$ cat config.mk
export PLATFORM = ihp-sg13g2
export DESIGN_NAME = kmer_minhash_unit
export DESIGN_NICKNAME = d
export VERILOG_FILES = /design/src/rtl/kmer_minhash_unit.sv
export SDC_FILE = /design/constraint.sdc
export NUM_CORES = 2
export LEC_CHECK = 0
export ABC_AREA = 1
export BUFFER_PORTS_ARGS = -buffer_cell sg13g2_buf_2
export CAP_MARGIN = 30
export CORE_UTILIZATION = 40
export DETAILED_ROUTE_END_ITERATION = 6
export GPL_TIMING_DRIVEN = 1
export MAX_ROUTING_LAYER = Metal4
export PLACE_DENSITY = 0.65
export SYNTH_ARGS = -nofsm -noshare
export SYNTH_HDL_FRONTEND = slang
export SYNTH_SLANG_ARGS = --single-unit
$ cat constraint.sdc
create_clock -name clk -period 4.55 [get_ports clk]
set_input_delay 0.91 -clock clk [delete_from_list [all_inputs] [get_ports clk]]
set_output_delay 0.91 -clock clk [all_outputs]
set_load 0.03 [all_outputs]
$ cat src/rtl/kmer_minhash_unit.sv
// MinHash signature over all k-mers of one DNA window, one k-mer per cycle.
// Optional canonical k-mer hashing is enabled by defining KMER_CANONICAL_EN.
module kmer_minhash_unit #(
  parameter int          WINDOW_SIZE = 128,
  parameter int          KMER_SIZE   = 16,
  parameter int          NUM_HASHES  = 4,
  parameter int          HASH_W      = 16,
  parameter int          ID_W        = 8,
  parameter logic [31:0] SEED        = 32'h7F4A7C15
) (
  input  logic                         clk,
  input  logic                         rst,
  input  logic [2*WINDOW_SIZE-1:0]     window_flat,
  input  logic [ID_W-1:0]              window_id,
  input  logic                         is_insert,
  input  logic                         ready_for_hashing,
  input  logic                         window_reset,
  output logic                         busy,
  output logic                         sig_valid,
  input  logic                         sig_ready,
  output logic [NUM_HASHES*HASH_W-1:0] signature,
  output logic [ID_W-1:0]              sig_window_id,
  output logic                         sig_is_insert,
  output logic                         hashing_is_done
);

  localparam int NUM_KMERS = WINDOW_SIZE - KMER_SIZE + 1;
  localparam int KB        = 2 * KMER_SIZE;
  localparam int WB        = 2 * WINDOW_SIZE;
  localparam int IDX_W     = $clog2(NUM_KMERS + 1);
  localparam int SW        = NUM_HASHES * HASH_W;

  localparam logic [31:0]      MULT = 32'h9E3779B1;
  localparam logic [IDX_W-1:0] LAST = IDX_W'(NUM_KMERS - 1);

  typedef enum logic [1:0] {
    S_IDLE,
    S_HASH,
    S_DONE
  } state_t;

  state_t           state;
  logic [WB-1:0]    win_q;
  logic [KB-1:0]    kmer_q;
  logic [KB-1:0]    kmer0;
  logic [KB-1:0]    hash_in;
  logic [IDX_W-1:0] idx;
  logic [SW-1:0]    nxt_sig;

  function automatic logic [HASH_W-1:0] hash_fn(
    input logic [31:0] k,
    input int          j
  );
    logic [31:0] p;
    p = (k ^ (SEED * 32'(j + 1))) * MULT;
    return HASH_W'(p >> (32 - HASH_W));
  endfunction

  // First k-mer: base 0 lands in the most significant bit pair.
  always_comb begin
    kmer0 = '0;
    for (int i = 0; i < KMER_SIZE; i++) begin
      kmer0[2*(KMER_SIZE-1-i) +: 2] = window_flat[2*i +: 2];
    end
  end

`ifdef KMER_CANONICAL_EN
  logic [KB-1:0] rc_q;

  always_comb begin
    hash_in = (kmer_q < rc_q) ? kmer_q : rc_q;
  end
`else
  always_comb begin
    hash_in = kmer_q;
  end
`endif

  always_comb begin
    logic [HASH_W-1:0] h;
    nxt_sig = signature;
    for (int j = 0; j < NUM_HASHES; j++) begin
      h = hash_fn(32'(hash_in), j);
      if (h < signature[j*HASH_W +: HASH_W]) begin
        nxt_sig[j*HASH_W +: HASH_W] = h;
      end
    end
  end

  always_ff @(posedge clk) begin
    if (rst) begin
      state           <= S_IDLE;
      busy            <= 1'b0;
      sig_valid       <= 1'b0;
      hashing_is_done <= 1'b0;
      signature       <= '1;
      sig_window_id   <= '0;
      sig_is_insert   <= 1'b0;
      idx             <= '0;
      kmer_q          <= '0;
      win_q           <= '0;
`ifdef KMER_CANONICAL_EN
      rc_q            <= '0;
`endif
    end else begin
      hashing_is_done <= 1'b0;
      if (window_reset) begin
        state     <= S_IDLE;
        busy      <= 1'b0;
        sig_valid <= 1'b0;
      end else begin
        unique case (state)
          S_IDLE: begin
            if (ready_for_hashing) begin
              win_q         <= window_flat >> KB;
              kmer_q        <= kmer0;
`ifdef KMER_CANONICAL_EN
              rc_q          <= ~window_flat[KB-1:0];
`endif
              sig_window_id <= window_id;
              sig_is_insert <= is_insert;
              signature     <= '1;
              idx           <= '0;
              busy          <= 1'b1;
              state         <= S_HASH;
            end
          end
          S_HASH: begin
            signature <= nxt_sig;
            kmer_q    <= {kmer_q[KB-3:0], win_q[1:0]};
`ifdef KMER_CANONICAL_EN
            rc_q      <= {~win_q[1:0], rc_q[KB-1:2]};
`endif
            win_q     <= win_q >> 2;
            idx       <= idx + 1'b1;
            if (idx == LAST) begin
              sig_valid <= 1'b1;
              state     <= S_DONE;
            end
          end
          S_DONE: begin
            if (sig_ready) begin
              sig_valid       <= 1'b0;
              hashing_is_done <= 1'b1;
              busy            <= 1'b0;
              state           <= S_IDLE;
            end
          end
          default: begin
            state <= S_IDLE;
          end
        endcase
      end
    end
  end

endmodule

==> results.ini <==
[synth]
yosys-top-cells-count = nand2_1, a21oi_1, xnor2_1
yosysSeqAreaShare = 0.180
yosys_warnings = 1
synth_cells = 8422
ys.flop_type = dfrbpq_1
avgSynthCellArea_sq_um = 11.0
netlist_area_sq_um = 93000
synth_top_area_cell = dfrbpq_1
ys_ff_latch = 341
synth_top_area_share = 0.180
ys_top_cells_by_area = dfrbpq_1, xnor2_1, nand2_1, a21oi_1, xor2_1
ys_types = 37
synth.most_common_cell = nand2_1

[die]
ios = 346
start_util = 0.402
core-area_sq_um = 231000
die_width_um = 517
n_tap_cell = 0
design.die.area_sq_um = 268000
row_count = 127
fp.dieH_um = 517

[sta]
max-slew-margin-rel = 0.793
rsz0062_at_grt = true
hold_viol = 0
skew_ns = 0.0206
slew_viol_final = 0
worst_slack_ns = -0.308
finalCriticalPeriod_ns = 4.86
max_freq_mhz = 206
drv_fanout = 0
tightest_slew_ns = 0.518
setup_viol = 64
period_share = 1.07

[place]
dpl.hpwl_mm = 236
place_area_sq_um = 111000
port_buffers = 345
gp_congestion = 0.766

[hold_path]
worstHoldPathType = register to register

[routing]
routedWlPerCell_um = 24.1
final_antenna_net_count = 0
firstDrtPassIters = 5
routed_wl_mm = 274
drt_iter0_drc = 4322
drc = 0
viasPerCell = 5.56
vias = 63100

[finish]
multi_input_area_sq_um = 66900
finalInstanceArea_sq_um = 119000
ff_latch_area_sq_um = 16700
areaGrowthSynthToFinish_pct = 27.5
fill_cells = 14484
layout-drive-gt1-share = 0.124
layout.nets = 11606

[setup_path]
critPathKind = register to register
required_ns = 4.71
worst-path-max-fanout = 8
end_kind = register
max_stage_delay_ns = 0.23
cp-start-kind = register
slowest_stage = dfrbpq_2
worstPathArrival_ns = 5.02
path_common_cell = nand2_2

[clocking]
cts-root-buf = buf_16
h-tree-depth = 3
holdBufCountCts = 0
cts_made_buffers = 53
path_clk_slew_ns = 0.03
cts_tree = done
clk_latency_ns = 0.31
cts_max_path_buffers = 3
clock_sinks = 341

[global_route]
gr-total-overflow = 0
grt_pass1_vias = 59247
grt.total_usage = 0.174
grt_antenna_before_repair = 0
grt_start_max_net_pins = 9
grt_pass1_wl_mm = 404

[outcome]
status = finished with violations
violations = setup timing

[flow_run]
max-cap-violations = 0

## what timing repair did
item	CTS	global route
gates cloned	0	0
endpoints found under the setup margin	64	64
pin swaps	210	352
resized for setup	191	233
setup buffers	246	191
## layer usage
layer,share of wire,vias up,wire (um),global-route usage
Metal1,-,32201,-,-
Metal2,0.49,28130,134000,0.308
Metal3,0.43,2769,118000,0.203
Metal4,0.079,0,21600,0.00545
Metal5,0,-,0,-
## per-stage QoR
| step | hold slack [ns] | TNS (ns) | cells | util | worst slack, ns |
|---|---|---|---|---|---|
| 2_1_floorplan | 0.279 | 0 | 8762 | - | 0.402 |
| 3_3_place_gp | 0.294 | -9.42 | 10850 | 0.479 | -0.231 |
| 3_5_place_dp | 0.298 | -16.37 | 10850 | 0.479 | -0.379 |
| 4_1_cts | 0.286 | -0.00478 | 11154 | 0.502 | -0.00478 |
| 5_1_grt | 0.323 | -35.39 | 11341 | 0.513 | -0.646 |
| 6_report | 0.306 | -14.26 | 11342 | 0.513 | -0.308 |
## logic make-up (layout without fill, tap and decap cells)
family / count (synthesis) / in the layout / synth area share
and+or+nand+nor: 3793 / 3793 / 0.336
AOI/OAI and AO/OA: 1598 / 1598 / 0.162
buffers and inverters: 1352 / 3931 / 0.114
xor gates and xnor gates: 1337 / 1337 / 0.209
DFF: 341 / 341 / 0.180
other: 1 / 342 / 0.0000780
## registers in the layout, indices dropped and copies added, names as in the netlist
register         count
busy                 1
hash_in             32
hashing_is_done      1
idx                  7
sig_is_insert        1
sig_valid            1
sig_window_id        8
signature           64
state                2
win_q              224
## path summary, 6_finish.rpt
| check | start | depth (start not counted) | to | slack (ns) |
|---|---|---|---|---|
| worst max register to register | hash_in[3] | 53 | signature[54] | -0.31 |
| worst max-delay path | hash_in[3] | 53 | signature[54] | -0.31 |
| worst min-delay path | idx[2] | 2 | idx[2] | 0.31 |
| worst min register to register | idx[2] | 2 | idx[2] | 0.31 |
## critical path: cells and delay by family, from the launching register on
kind | cells | cell delay, ns
buffers and inverters | 10 | 0.91
AOI/OAI and AO/OA | 3 | 0.31
and+or+nand+nor | 35 | 2.54
DFF | 1 | 0.23
xor gates and xnor gates | 5 | 0.68
## cell type report
cell class              count  area share
multi-input cells        6728       0.564
repair buffers           3075       0.213
flip-flops and latches    341       0.141
inverters                 796      0.0384
clock buffers              60      0.0226
tie cells                 341      0.0209
diodes                      1   0.0000459
## placed cells by master, fill, tap and decap left out, types with 111 or more instances in the layout
master and n:
buf_1 2382, nand2_1 1251, a21oi_1 916, xnor2_1 885
inv_1 732, nor2_1 643, nand3_1 574, buf_2 556
xor2_1 452, o21ai_1 447, nor2b_1 444, nand2_2 348
tiehi 341, dfrbpq_1 328, nand2b_1 209, a21o_1 121
and2_1 111
Power is not shown: default switching activity piles up to over one toggle a cycle in this logic, so the estimate is an artifact.
